File: config.mk
export PLATFORM = ihp-sg13g2
export DESIGN_NAME = mips_multicycle_control
export DESIGN_NICKNAME = d
export VERILOG_FILES = /design/src/rtl/mips_pkg.sv /design/src/rtl/mips_alu_decoder.sv /design/src/rtl/mips_multicycle_control.sv
export SDC_FILE = /design/constraint.sdc
export NUM_CORES = 1
export LEC_CHECK = 0
export BUFFER_PORTS_ARGS = -buffer_cell sg13g2_buf_2
export CAP_MARGIN = 20
export CORE_UTILIZATION = 60
export DETAILED_ROUTE_END_ITERATION = 8
export PLACE_DENSITY = 0.95
export SYNTH_ARGS = -nofsm -noshare
export SYNTH_HDL_FRONTEND = slang
export SYNTH_HIERARCHICAL = 1
export SYNTH_SLANG_ARGS = --single-unit
File: constraint.sdc
create_clock -name i_clk -period 2.2 [get_ports i_clk]
set_input_delay 0.33 -clock i_clk [delete_from_list [all_inputs] [get_ports i_clk]]
set_output_delay 0.33 -clock i_clk [all_outputs]
set_load 0.05 [all_outputs]
File: src/rtl/mips_pkg.sv
// Shared encodings for the multi-cycle MIPS controller: opcodes, functs,
// FSM state encoding, ALU control codes and datapath mux encodings.
package mips_pkg;

   // Longest run of consecutive mem_ready-low cycles allowed in a memory state
   localparam int MEM_TIMEOUT = 15;

   // Opcodes (IR[31:26])
   localparam logic [5:0] OP_RTYPE = 6'b000000;
   localparam logic [5:0] OP_LW    = 6'b100011;
   localparam logic [5:0] OP_SW    = 6'b101011;
   localparam logic [5:0] OP_BEQ   = 6'b000100;
   localparam logic [5:0] OP_ADDI  = 6'b001000;
   localparam logic [5:0] OP_J     = 6'b000010;

   // R-type function codes (IR[5:0])
   localparam logic [5:0] FN_ADD = 6'b100000;
   localparam logic [5:0] FN_SUB = 6'b100010;
   localparam logic [5:0] FN_AND = 6'b100100;
   localparam logic [5:0] FN_OR  = 6'b100101;
   localparam logic [5:0] FN_SLT = 6'b101010;

   // ALU control codes
   localparam logic [3:0] ALU_AND = 4'b0000;
   localparam logic [3:0] ALU_OR  = 4'b0001;
   localparam logic [3:0] ALU_ADD = 4'b0010;
   localparam logic [3:0] ALU_SUB = 4'b0110;
   localparam logic [3:0] ALU_SLT = 4'b0111;

   // ALU operand B select
   localparam logic [1:0] SRCB_REG     = 2'b00;
   localparam logic [1:0] SRCB_FOUR    = 2'b01;
   localparam logic [1:0] SRCB_IMM     = 2'b10;
   localparam logic [1:0] SRCB_IMM_SH2 = 2'b11;

   // Next-PC select
   localparam logic [1:0] PCSRC_ALU    = 2'b00;
   localparam logic [1:0] PCSRC_ALUOUT = 2'b01;
   localparam logic [1:0] PCSRC_JUMP   = 2'b10;

   // Controller states; the numeric values are visible on the debug port
   typedef enum logic [3:0] {
      ST_FETCH  = 4'd0,
      ST_DECODE = 4'd1,
      ST_MEMADR = 4'd2,
      ST_MEMRD  = 4'd3,
      ST_MEMWB  = 4'd4,
      ST_MEMWR  = 4'd5,
      ST_EXEC   = 4'd6,
      ST_ALUWB  = 4'd7,
      ST_BRANCH = 4'd8,
      ST_ADDIEX = 4'd9,
      ST_ADDIWB = 4'd10,
      ST_JUMP   = 4'd11,
      ST_ERROR  = 4'd12
   } state_t;

   // States that wait on the shared memory port's ready handshake
   function automatic logic is_mem_wait_state(input state_t s);
      return (s == ST_FETCH) || (s == ST_MEMRD) || (s == ST_MEMWR);
   endfunction

endpackage

File: src/rtl/mips_alu_decoder.sv
// Maps an R-type funct field to an ALU control code and flags whether the
// funct is one the datapath supports.
module mips_alu_decoder
   import mips_pkg::*;
(
   input  logic [5:0] i_funct,
   output logic [3:0] o_alu_ctrl,
   output logic       o_legal
);

   // Funct lookup; unsupported functs report not-legal and a harmless AND code
   always_comb begin
      o_alu_ctrl = ALU_AND;
      o_legal    = 1'b1;
      case (i_funct)
         FN_ADD:  o_alu_ctrl = ALU_ADD;
         FN_SUB:  o_alu_ctrl = ALU_SUB;
         FN_AND:  o_alu_ctrl = ALU_AND;
         FN_OR:   o_alu_ctrl = ALU_OR;
         FN_SLT:  o_alu_ctrl = ALU_SLT;
         default: o_legal    = 1'b0;
      endcase
   end

endmodule

File: src/rtl/mips_multicycle_control.sv
// Sequencing controller for the multi-cycle MIPS datapath. A Moore-style FSM
// steps each instruction through fetch/decode/execute/memory/write-back over a
// single shared memory port, waits on its ready handshake, traps illegal
// instructions and memory timeouts, and counts retired instructions.
//
// Memory handshake: in FETCH, MEMRD and MEMWR the controller holds its
// request (mem_read or mem_write) every cycle; the access completes in the
// cycle i_mem_ready is 1, and the FSM advances on that edge. Outside those
// states i_mem_ready is ignored.
module mips_multicycle_control
   import mips_pkg::*;
#(
   parameter int TIMEOUT = MEM_TIMEOUT
) (
   input  logic        i_clk,
   input  logic        i_rst,
   input  logic [5:0]  i_op,
   input  logic [5:0]  i_funct,
   input  logic        i_mem_ready,
   output logic        o_pc_write,
   output logic        o_pc_write_cond,
   output logic        o_ir_write,
   output logic        o_reg_write,
   output logic        o_mem_read,
   output logic        o_mem_write,
   output logic        o_i_or_d,
   output logic        o_reg_dst,
   output logic        o_mem_to_reg,
   output logic        o_alu_src_a,
   output logic [1:0]  o_alu_src_b,
   output logic [1:0]  o_pc_source,
   output logic [3:0]  o_alu_ctrl,
   output logic        o_instr_done,
   output logic        o_illegal_instr,
   output logic        o_bus_error,
   output logic [31:0] o_instr_count,
   output logic [3:0]  o_state
);

   localparam int WAIT_W = $clog2(TIMEOUT + 1);

   state_t            r_state;
   logic [WAIT_W-1:0] r_wait;
   logic              r_bus_error;
   logic [31:0]       r_instr_count;

   state_t            w_next;
   logic              w_waiting;
   logic              w_timeout;
   logic              w_op_legal;
   logic              w_funct_legal;
   logic [3:0]        w_funct_alu;

   logic w_pc_write, w_pc_write_cond, w_ir_write, w_reg_write;
   logic w_mem_read, w_mem_write, w_instr_done, w_illegal_instr;
   logic w_i_or_d, w_reg_dst, w_mem_to_reg, w_alu_src_a;
   logic [1:0] w_alu_src_b, w_pc_source;
   logic [3:0] w_alu_ctrl;

   mips_alu_decoder u_alu_decoder (
      .i_funct    (i_funct),
      .o_alu_ctrl (w_funct_alu),
      .o_legal    (w_funct_legal)
   );

   // A wait cycle is a memory state with the port not ready; the last
   // tolerated wait cycle diverts to ERROR instead of staying put.
   assign w_waiting = is_mem_wait_state(r_state) && !i_mem_ready;
   assign w_timeout = w_waiting && (r_wait == WAIT_W'(TIMEOUT - 1));

   // Opcode legality, including the funct check for R-type
   always_comb begin
      w_op_legal = 1'b0;
      case (i_op)
         OP_LW, OP_SW, OP_BEQ, OP_ADDI, OP_J: w_op_legal = 1'b1;
         OP_RTYPE:                            w_op_legal = w_funct_legal;
         default:                             w_op_legal = 1'b0;
      endcase
   end

   // Next-state selection
   always_comb begin
      w_next = r_state;
      case (r_state)
         ST_FETCH: begin
            if (i_mem_ready)    w_next = ST_DECODE;
            else if (w_timeout) w_next = ST_ERROR;
         end
         ST_DECODE: begin
            if (!w_op_legal)                          w_next = ST_FETCH;
            else if (i_op == OP_LW || i_op == OP_SW)  w_next = ST_MEMADR;
            else if (i_op == OP_RTYPE)                w_next = ST_EXEC;
            else if (i_op == OP_BEQ)                  w_next = ST_BRANCH;
            else if (i_op == OP_ADDI)                 w_next = ST_ADDIEX;
            else                                      w_next = ST_JUMP;
         end
         ST_MEMADR: w_next = (i_op == OP_SW) ? ST_MEMWR : ST_MEMRD;
         ST_MEMRD: begin
            if (i_mem_ready)    w_next = ST_MEMWB;
            else if (w_timeout) w_next = ST_ERROR;
         end
         ST_MEMWR: begin
            if (i_mem_ready)    w_next = ST_FETCH;
            else if (w_timeout) w_next = ST_ERROR;
         end
         ST_EXEC:   w_next = ST_ALUWB;
         ST_ADDIEX: w_next = ST_ADDIWB;
         ST_MEMWB, ST_ALUWB, ST_BRANCH, ST_ADDIWB, ST_JUMP: w_next = ST_FETCH;
         ST_ERROR:  w_next = ST_ERROR;
         default:   w_next = ST_FETCH;
      endcase
   end

   // Control word decoded from the current state (plus op/funct/ready)
   always_comb begin
      w_pc_write      = 1'b0;
      w_pc_write_cond = 1'b0;
      w_ir_write      = 1'b0;
      w_reg_write     = 1'b0;
      w_mem_read      = 1'b0;
      w_mem_write     = 1'b0;
      w_i_or_d        = 1'b0;
      w_reg_dst       = 1'b0;
      w_mem_to_reg    = 1'b0;
      w_alu_src_a     = 1'b0;
      w_alu_src_b     = SRCB_REG;
      w_pc_source     = PCSRC_ALU;
      w_alu_ctrl      = ALU_AND;
      w_instr_done    = 1'b0;
      w_illegal_instr = 1'b0;
      case (r_state)
         ST_FETCH: begin
            w_mem_read  = 1'b1;
            w_alu_src_b = SRCB_FOUR;
            w_alu_ctrl  = ALU_ADD;
            w_ir_write  = i_mem_ready;
            w_pc_write  = i_mem_ready;
         end
         ST_DECODE: begin
            w_alu_src_b     = SRCB_IMM_SH2;
            w_alu_ctrl      = ALU_ADD;
            w_illegal_instr = !w_op_legal;
         end
         ST_MEMADR: begin
            w_alu_src_a = 1'b1;
            w_alu_src_b = SRCB_IMM;
            w_alu_ctrl  = ALU_ADD;
         end
         ST_MEMRD: begin
            w_mem_read = 1'b1;
            w_i_or_d   = 1'b1;
         end
         ST_MEMWB: begin
            w_reg_write  = 1'b1;
            w_mem_to_reg = 1'b1;
            w_instr_done = 1'b1;
         end
         ST_MEMWR: begin
            w_mem_write  = 1'b1;
            w_i_or_d     = 1'b1;
            w_instr_done = i_mem_ready;
         end
         ST_EXEC: begin
            w_alu_src_a = 1'b1;
            w_alu_ctrl  = w_funct_alu;
         end
         ST_ALUWB: begin
            w_reg_write  = 1'b1;
            w_reg_dst    = 1'b1;
            w_instr_done = 1'b1;
         end
         ST_BRANCH: begin
            w_alu_src_a     = 1'b1;
            w_alu_ctrl      = ALU_SUB;
            w_pc_write_cond = 1'b1;
            w_pc_source     = PCSRC_ALUOUT;
            w_instr_done    = 1'b1;
         end
         ST_ADDIEX: begin
            w_alu_src_a = 1'b1;
            w_alu_src_b = SRCB_IMM;
            w_alu_ctrl  = ALU_ADD;
         end
         ST_ADDIWB: begin
            w_reg_write  = 1'b1;
            w_instr_done = 1'b1;
         end
         ST_JUMP: begin
            w_pc_write   = 1'b1;
            w_pc_source  = PCSRC_JUMP;
            w_instr_done = 1'b1;
         end
         default: ;
      endcase
   end

   // State, wait counter, sticky bus error and retired-instruction counter
   always_ff @(posedge i_clk) begin
      if (i_rst) begin
         r_state       <= ST_FETCH;
         r_wait        <= '0;
         r_bus_error   <= 1'b0;
         r_instr_count <= '0;
      end else begin
         r_state <= w_next;
         if (w_waiting)
            r_wait <= r_wait + WAIT_W'(1);
         else if (w_next != r_state)
            r_wait <= '0;
         if (w_timeout)
            r_bus_error <= 1'b1;
         if (w_instr_done)
            r_instr_count <= r_instr_count + 32'd1;
      end
   end

   // Reset suppresses every enable and pulse; mux selects pass through
   assign o_pc_write      = w_pc_write      & ~i_rst;
   assign o_pc_write_cond = w_pc_write_cond & ~i_rst;
   assign o_ir_write      = w_ir_write      & ~i_rst;
   assign o_reg_write     = w_reg_write     & ~i_rst;
   assign o_mem_read      = w_mem_read      & ~i_rst;
   assign o_mem_write     = w_mem_write     & ~i_rst;
   assign o_instr_done    = w_instr_done    & ~i_rst;
   assign o_illegal_instr = w_illegal_instr & ~i_rst;
   assign o_i_or_d        = w_i_or_d;
   assign o_reg_dst       = w_reg_dst;
   assign o_mem_to_reg    = w_mem_to_reg;
   assign o_alu_src_a     = w_alu_src_a;
   assign o_alu_src_b     = w_alu_src_b;
   assign o_pc_source     = w_pc_source;
   assign o_alu_ctrl      = w_alu_ctrl;
   assign o_bus_error     = r_bus_error;
   assign o_instr_count   = r_instr_count;
   assign o_state         = r_state;

endmodule

==> run metrics, run 1 <==
status=completed; post-synth top area share=0.398; gr usage total=0.0963; Post-Route Setup TNS=0 ps; Final Util=0.770; Total Wirelength=10900 um; Worst-path clk slew=50 ps; TritonCTS clock tree=done; DRC=0; Detailed Place HPWL=8860 um; Metal3 routed WL=4240 um; clock root buffer=buf_4; Die Wd=127 um; IO buf count=70; initial core utilization=0.636; FF+latch area=2010 sq um; min setup slack post-route=417 ps; Top cell by count, worst path=buf_2; DRT Metal2 WL=5990 um; crit-path max FO=8; initial antenna violation count=0; pin count of the biggest net entering global routing=9; CP required=1870 ps; internal cell power=1200 uW; via count=2910; Avg Inst Size Synth=14.1 sq um; sequential cell fraction of total power=0.698; Finished Cell Area=6110 sq um; Post-Place Worst Slack=625 ps; largest stage delay on the critical path=340 ps; CP cell instances=nand2b_1 > a22oi_1 > buf_2 > nor3_1 > buf_2; Combinational Power Share=0.071; Skew-Pair Late Insertion Delay=230 ps; Post-Synthesis Cell Area=5050 sq um; Post-Syn Instances=358; Multi-input gate area=2760 sq um; Final Max Slew Viols=0; biggest area consumer among synthesized cells=dfrbpq_1; Clock power frac=0.231; vias in the first global route=2768; clock sink total=41; Metal4 Wirelength=698 um; routed len/inst=22.7 um; post-CTS setup buffers=0; Setup Viol. Count Final=0; max-fanout violation count=0; period utilization=0.810; number of buffers created by CTS=9; max cap viols=0; crit path DAT=1450 ps; minimum clock period=1780 ps; Max VDD drop=2250 uV; Top FF cell, synth=dfrbpq_1; Switching Fraction=0.172; Worst setup SP type=flop; Slew HR=0.851; Die Height=127 um; CTS resizes=0; Placer Congestion=0.517; Setup Skew=7.43 ps; Filler cells=368; share of layout cells above drive strength 1=0.170; diodes inserted=0; CTS max path bufs=2; measured slew at the worst slew-check pin=374 ps; P_sw=250 uW; num rows=23; slowest CP cell=a22oi_1; Initial DRC Count=291; hold_buf cts=0; DRT antenna net count=0; Area after DPL=5940 sq um; synthesis-to-layout area growth=21.0%; Power Density=237 nW/um^2; Leak Pwr=0.142 uW; YS warnings=4; ranking of synthesized cells by area=dfrbpq_1, xnor2_1, nor2_1; tapcell count=0; DR vias/cell=6.04; H-tree lvl count=3; Max Freq=561 MHz; Final Hold Viols=0; Crit Path Class=reg2out; Post-layout nets=492; Core Area=7930 sq um; post-synthesis sequential area ratio=0.398; CP Capture Type=primary output; RSZ-0062 raised after global routing=no; synthesis-stage register bit count=41; die area=16100 sq um; Boundary Pins=72; post-synth cell types=32; grt total ovfl=0; first-pass GRT wire length=17400 um; drt pass-1 iters=5; worst min-delay path class=in2reg
## through the flow
step / hold WS, ps / cells / total power (uW)
finish: 274 / 482 / 1450
global route: 258 / 482 / 1500
CTS: 266 / 482 / 1460
detailed placement: 291 / 466 / 1130
global placement: 274 / 466 / 1120
floorplan: 294 / 398 / 1090
## per-layer routing
layer,vias to the layer above,share of wire,GRT usage
Metal4,2,0.064,0.00683
Metal2,1290,0.55,0.264
Metal3,144,0.39,0.132
Metal5,-,0.00082,0
Metal1,1474,-,-
## critical path: cells and delay by family, from the launching register on
family,cells,cell delay (ps)
buf+inv,2,360
compound gates,1,340
simple gates,2,300
flops,1,240
## sequential cells by signal (all words and copies together), names as in the netlist
register and count:
o_state 4, o_instr_count 32, o_bus_error 1, r_wait 4
## cells in the final DEF (no fill, tap or decap), drive strengths merged
| cell type | count |
|---|---|
| nand4 | 10 |
| nand2b | 12 |
| tielo | 1 |
| nor2 | 52 |
| o21ai | 18 |
| a21oi | 19 |
| nand3 | 13 |
| dfrbpq | 41 |
| nand3b | 3 |
| a221oi | 4 |
| a22oi | 3 |
| nor3 | 16 |
| or4 | 2 |
| nor2b | 7 |
| a21o | 4 |
| or3 | 4 |
| and4 | 7 |
| or2 | 2 |
| mux2 | 2 |
| buf | 101 |
| xor2 | 1 |
| xnor2 | 27 |
| nor4 | 22 |
| nand2 | 31 |
| and2 | 11 |
| inv | 20 |
| tiehi | 41 |
| and3 | 8 |
## synth_stat cells, types with 4 or more instances
| library cell | number |
|---|---|
| nor2_1 | 52 |
| dfrbpq_1 | 41 |
| nand2_1 | 31 |
| xnor2_1 | 27 |
| nor4_1 | 22 |
| a21oi_1 | 19 |
| o21ai_1 | 18 |
| buf_1 | 16 |
| nor3_1 | 15 |
| inv_1 | 13 |
| nand3_1 | 13 |
| and2_1 | 11 |
| nand2b_1 | 11 |
| nand4_1 | 10 |
| and3_1 | 8 |
| and4_1 | 7 |
| buf_2 | 7 |
| nor2b_1 | 7 |
| a21o_1 | 4 |
| a221oi_1 | 4 |
| or3_1 | 4 |
## path summary, 6_finish.rpt
path / end / start / cells past startpoint / slack, ps
hold reg to reg: o_bus_error$_SDFFE_PP0P_ / o_bus_error$_SDFFE_PP0P_ / 2 / 300
setup / recovery: o_instr_done / o_state[1]$_SDFF_PP0_ / 5 / 420
hold / removal: o_instr_count[0]$_SDFFE_PP0P_ / i_rst / 2 / 270
setup reg to reg: o_instr_count[9]$_SDFFE_PP0P_ / o_state[1]$_SDFF_PP0_ / 7 / 610
## layout make-up
class,instances,share of cell area
sequential,41,0.329
clock buffer,9,0.0214
inverter,13,0.0116
multi-input combinational,278,0.452
clock inverter,7,0.00624
timing repair buffer,92,0.130
tie,42,0.0499
## power by group through the flow
| stage | Sequential (uW) | Combinational, uW | Clock [uW] |
|---|---|---|---|
| after floorplan | 1030 | 63.0 | 0 |
| after global placement | 1020 | 97.4 | 0 |
| after detailed placement | 1030 | 99.9 | 0 |
| after CTS | 1010 | 100 | 347 |
| after global routing | 1010 | 113 | 378 |
| final | 1010 | 103 | 335 |
## kinds of logic after synthesis
logic type,count (synthesis),share of synthesized area
buffers and inverters,37,0.0525
muxes,2,0.00719
xor gates and xnor gates,28,0.0805
AOI/OAI and AO/OA,48,0.0945
and+or+nand+nor,200,0.364
DFF,41,0.398
other,2,0.00288
No activity file was read; power rests on OpenSTA's default activity.
==> run 2: changes to the inputs <==
--- a/config.mk
+++ b/config.mk
@@ -7,9 +7,9 @@
 export LEC_CHECK = 0
 export BUFFER_PORTS_ARGS = -buffer_cell sg13g2_buf_2
 export CAP_MARGIN = 20
-export CORE_UTILIZATION = 60
+export CORE_UTILIZATION = 55
 export DETAILED_ROUTE_END_ITERATION = 8
-export PLACE_DENSITY = 0.95
+export PLACE_DENSITY = 0.91
 export SYNTH_ARGS = -nofsm -noshare
 export SYNTH_HDL_FRONTEND = slang
 export SYNTH_HIERARCHICAL = 1
==> constraint.sdc (replaced) <==
create_clock -name i_clk -period 1.8 [get_ports i_clk]
set_input_delay 0.27 -clock i_clk [delete_from_list [all_inputs] [get_ports i_clk]]
set_output_delay 0.27 -clock i_clk [all_outputs]
set_load 0.05 [all_outputs]
==> run metrics, run 2 (same netlist as run 1, synthesis figures left out) <==
Worst-path clk slew=40 ps (about the same); Skew-Pair Late Insertion Delay=230 ps (about the same); minimum clock period=1690 ps; num rows=24 (+4.3%); IO buf count=70 (unchanged); Final Util=0.708 (-0.0621); post-CTS setup buffers=0 (unchanged); measured slew at the worst slew-check pin=391 ps (+16.7 ps); Die Height=131 um (+3.2%); sequential cell fraction of total power=0.699 (about the same); Leak Pwr=0.188 uW (+32%); Post-Route Setup TNS=0 ps (unchanged); Core Area=8670 sq um (+9.3%); RSZ-0062 raised after global routing=no; gr usage total=0.0878 (-0.00856); CTS resizes=0 (unchanged); max-fanout violation count=0 (unchanged); initial antenna violation count=0 (unchanged); CTS max path bufs=2 (unchanged); crit path DAT=1420 ps (-30 ps); vias in the first global route=2759 (-0.33%); CP Capture Type=primary output; period utilization=0.937; commonest cells after routing, fill and taps aside=buf_2, nor2_1, dfrbpq_1, tiehi, nand2_1; Initial DRC Count=279 (-4.1%); drt pass-1 iters=4 (-1); H-tree lvl count=3 (unchanged); crit-path max FO=8 (unchanged); share of layout cells above drive strength 1=0.171 (+0.00101); Slew HR=0.844 (-0.00667); Die Wd=131 um (+3.2%); grt total ovfl=0 (unchanged); max cap viols=0 (unchanged); Setup Viol. Count Final=0 (unchanged); Filler cells=410 (+11%); number of buffers created by CTS=9 (unchanged); Max Freq=593 MHz; synthesis-to-layout area growth=21.6%; Combinational Power Share=0.071 (about the same); Total Wirelength=10800 um (-1.2%); internal cell power=1470 uW (+22%); Final Max Slew Viols=0 (unchanged); diodes inserted=0 (unchanged); routed len/inst=22.3 um (-1.8%); via count=2830 (-2.7%); DRC=0 (unchanged); Switching Fraction=0.171 (-0.00153); tapcell count=0 (unchanged); die area=17100 sq um (+6.5%); hold_buf cts=0 (unchanged); initial core utilization=0.582 (-0.0541); TritonCTS clock tree=done; Boundary Pins=72 (unchanged); Crit Path Class=reg2out; CP required=1530 ps (-340 ps); Placer Congestion=0.508 (-1.8%); number of flip-flops in the largest register=32 (unchanged); Clock power frac=0.229 (-0.002); worst min-delay path class=in2reg; Post-layout nets=495 (+0.61%); Final Hold Viols=0 (unchanged); pin count of the biggest net entering global routing=9 (unchanged); commonest non-fill, non-tap cell in the layout=buf_2; Detailed Place HPWL=8750 um (-1.3%); clock sink total=41 (unchanged); DR vias/cell=5.84 (-3.4%); first-pass GRT wire length=17400 um (+0.37%); status=completed; Max VDD drop=2540 uV (+13%); Setup Skew=3.76 ps (-3.66 ps); Power Density=288 nW/um^2 (+21%); clock root buffer=buf_4; Worst setup SP type=flop; P_sw=302 uW (+21%); DRT antenna net count=0 (unchanged)
run 2: cell count changes in the layout (fill, tap and decap cells not counted), sizes merged:
| cell | previous run | this run |
|---|---|---|
| buf | 101 | 104 |
run 2: path summary, 6_finish.rpt:
| kind | startpoint | endpoint | slack [ps] | cells after the start |
|---|---|---|---|---|
| setup / recovery | o_state[1]$_SDFF_PP0_ | o_pc_write | 110 | 7 |
| setup reg to reg | o_instr_count[7]$_SDFFE_PP0P_ | o_instr_count[14]$_SDFFE_PP0P_ | 250 | 5 |
| hold reg to reg | o_bus_error$_SDFFE_PP0P_ | o_bus_error$_SDFFE_PP0P_ | 300 | 2 |
| hold / removal | i_rst | r_wait[2]$_SDFFE_PP0P_ | 200 | 2 |
run 2: power groups by stage:
| stage | clock [uW] | combinational, uW | sequential (uW) |
|---|---|---|---|
| finish | 406 | 126 | 1240 |
| detailed placement | 0 | 123 | 1250 |
| global placement | 0 | 119 | 1250 |
| floorplan | 0 | 76.9 | 1260 |
| global route | 456 | 138 | 1240 |
| CTS | 417 | 123 | 1240 |
run 2: per-stage QoR:
step | worst slack [ps] | power [uW] | instance area (sq um) | cells | hold slack, ps
global route | 0.855 | 1830 | 6140 | 485 | 177
floorplan | 117 | 1330 | 5340 | 398 | 294
detailed placement | 282 | 1380 | 5970 | 469 | 293
finish | 113 | 1770 | 6140 | 485 | 197
CTS | 134 | 1780 | 6140 | 485 | 185
global placement | 308 | 1370 | 5970 | 469 | 281
run 2: layer usage:
metal   global-route usage  routed length, um  share of wire
Metal2               0.239               6070           0.56
Metal5                   0                  0              0
Metal4            0.000821                414          0.038
Metal3               0.126               4320           0.40
run 2: critical path: stages (launching register included):
cell	delay, ps
dfrbpq_1	230
buf_1	180
buf_1	180
nand2_1	150
inv_1	60
a22oi_1	70
nor3_1	140
buf_2	190
run 2: final cells by class:
| type | count | area [sq um] | share of cell area |
|---|---|---|---|
| clock inverter | 7 | 38.1 | 0.00621 |
| clock buffer | 9 | 131 | 0.0213 |
| sequential | 41 | 2010 | 0.327 |
| timing repair buffer | 95 | 826 | 0.135 |
| tie | 42 | 305 | 0.0497 |
| inverter | 13 | 70.8 | 0.0115 |
| multi-input combinational | 278 | 2760 | 0.449 |
==> run 3: changes to the inputs <==
==> constraint.sdc (replaced) <==
create_clock -name i_clk -period 1.7 [get_ports i_clk]
set_input_delay 0.34 -clock i_clk [delete_from_list [all_inputs] [get_ports i_clk]]
set_output_delay 0.34 -clock i_clk [all_outputs]
set_load 0.05 [all_outputs]
==> run metrics, run 3 (same netlist as run 1, synthesis figures left out) <==
status=completed; Metal3 routed WL=4330 um (about the same); Reg2Reg Setup Slack=240 ps (about the same); CP required=1360 ps (-170 ps); Die Wd=131 um (unchanged); DRC=0 (unchanged); crit-path max FO=7 (-1); clock root buffer=buf_4; pin count of the biggest net entering global routing=9 (unchanged); Post-layout nets=501 (+1.2%); grt total ovfl=0 (unchanged); Crit Path Class=reg2out; Final Max Slew Viols=0 (unchanged); gr usage total=0.0885 (+0.000704); H-tree lvl count=3 (unchanged); measured slew at the worst slew-check pin=391 ps (-0.244 ps); Final Util=0.716 (+0.00796); tapcell count=0 (unchanged); Worst setup SP type=flop; Placer Congestion=0.495 (-2.5%); hold_buf cts=0 (unchanged); Skew-Pair Late Insertion Delay=230 ps (about the same); Detailed Place HPWL=8900 um (+1.8%); Leak Pwr=0.181 uW (-4.0%); share of layout cells above drive strength 1=0.183 (+0.0122); drt pass-1 iters=5 (+1); die area=17100 sq um (unchanged); commonest non-fill, non-tap cell in the layout=buf_2; CTS max path bufs=2 (unchanged); max cap viols=0 (unchanged); minimum clock period=1610 ps; Core Area=8670 sq um (unchanged); Initial DRC Count=284 (+1.8%); Total Wirelength=11200 um (+3.5%); first-pass GRT wire length=17300 um (-0.41%); Setup Viol. Count Final=0 (unchanged); max-fanout violation count=0 (unchanged); CP Capture Type=primary output; Hold WS=290 ps (+93.0 ps); Max VDD drop=3980 uV (+57%); min setup slack post-route=89.4 ps (-24.0 ps); initial antenna violation count=0 (unchanged); number of buffers created by CTS=9 (unchanged); crit path DAT=1270 ps (-150 ps); DRT antenna net count=0 (unchanged); Slew HR=0.844 (about the same); post-CTS setup buffers=0 (unchanged); Boundary Pins=72 (unchanged); via count=2929 (+3.5%); routed len/inst=22.8 um (+2.2%); Tot Pwr=1880 uW (+6.5%); diodes inserted=0 (unchanged); Final Hold Viols=0 (unchanged); DRT Metal2 WL=6110 um (+0.58%); Metal4 Wirelength=718 um (+73%); initial core utilization=0.582 (unchanged); IO buf count=70 (unchanged); number of flip-flops in the largest register=32 (unchanged); commonest cells after routing, fill and taps aside=buf_2, nor2_1, dfrbpq_1, tiehi, nand2_1; Power Density=304 nW/um^2 (+5.3%); CTS resizes=0 (unchanged); Setup Skew=6.19 ps (+2.43 ps); FF+latch area=2010 sq um (unchanged); Max Freq=621 MHz; Filler cells=416 (+1.5%); Post-Place Worst Slack=125 ps (-157 ps); DR vias/cell=5.97 (+2.2%); Multi-input gate area=2780 sq um (+0.86%); Die Height=131 um (unchanged); vias in the first global route=2712 (-1.7%); synthesis-to-layout area growth=23.0%; worst min-delay path class=in2reg; TritonCTS clock tree=done; clock sink total=41 (unchanged); period utilization=0.947; Worst-path clk slew=40 ps (about the same); num rows=24 (unchanged)
[run 3: layout make-up]
type	count	share of cell area
clock buffers	9	0.0211
clock inverters	7	0.00614
inverters	13	0.0114
multi-input cells	278	0.448
flip-flops and latches	41	0.324
tie cells	42	0.0491
repair buffers	101	0.140
[run 3: critical path, cell delays in order (launching register included)]
cell and delay, ps:
dfrbpq_1 250, buf_1 150, inv_1 100, nand3_1 200, nor4_2 170, buf_2 170
[run 3: final timing paths]
path / depth (start not counted) / endpoint / startpoint
min reg2reg: 2 / o_bus_error$_SDFFE_PP0P_ / o_bus_error$_SDFFE_PP0P_
min: 2 / o_state[2]$_SDFF_PP0_ / i_rst
max: 5 / o_illegal_instr / o_state[3]$_SDFF_PP0_
max reg2reg: 7 / o_instr_count[19]$_SDFFE_PP0P_ / o_state[3]$_SDFF_PP0_
[run 3: power by group]
part           total, uW  internal (uW)  switching (uW)
logic                139           43.1            95.6
registers           1310           1310            4.15
clock network        435            207             228
total               1880           1560             327
[run 3: stage by stage]
stage | std cells | setup TNS [ps] | cell area, sq um
floorplan | 398 | 0 | 5350
global placement | 475 | 0 | 6020
detailed placement | 475 | 0 | 6020
CTS | 491 | 0 | 6190
global route | 491 | -17.0 | 6210
finish | 491 | 0 | 6210
[run 3: per-layer routing]
| layer | track usage | vias up | part of all wire |
|---|---|---|---|
| Metal1 | - | 1488 | - |
| Metal2 | 0.252 | 1309 | 0.55 |
| Metal3 | 0.119 | 130 | 0.39 |
| Metal4 | 0 | 2 | 0.064 |
| Metal5 | 0 | - | 0.0030 |
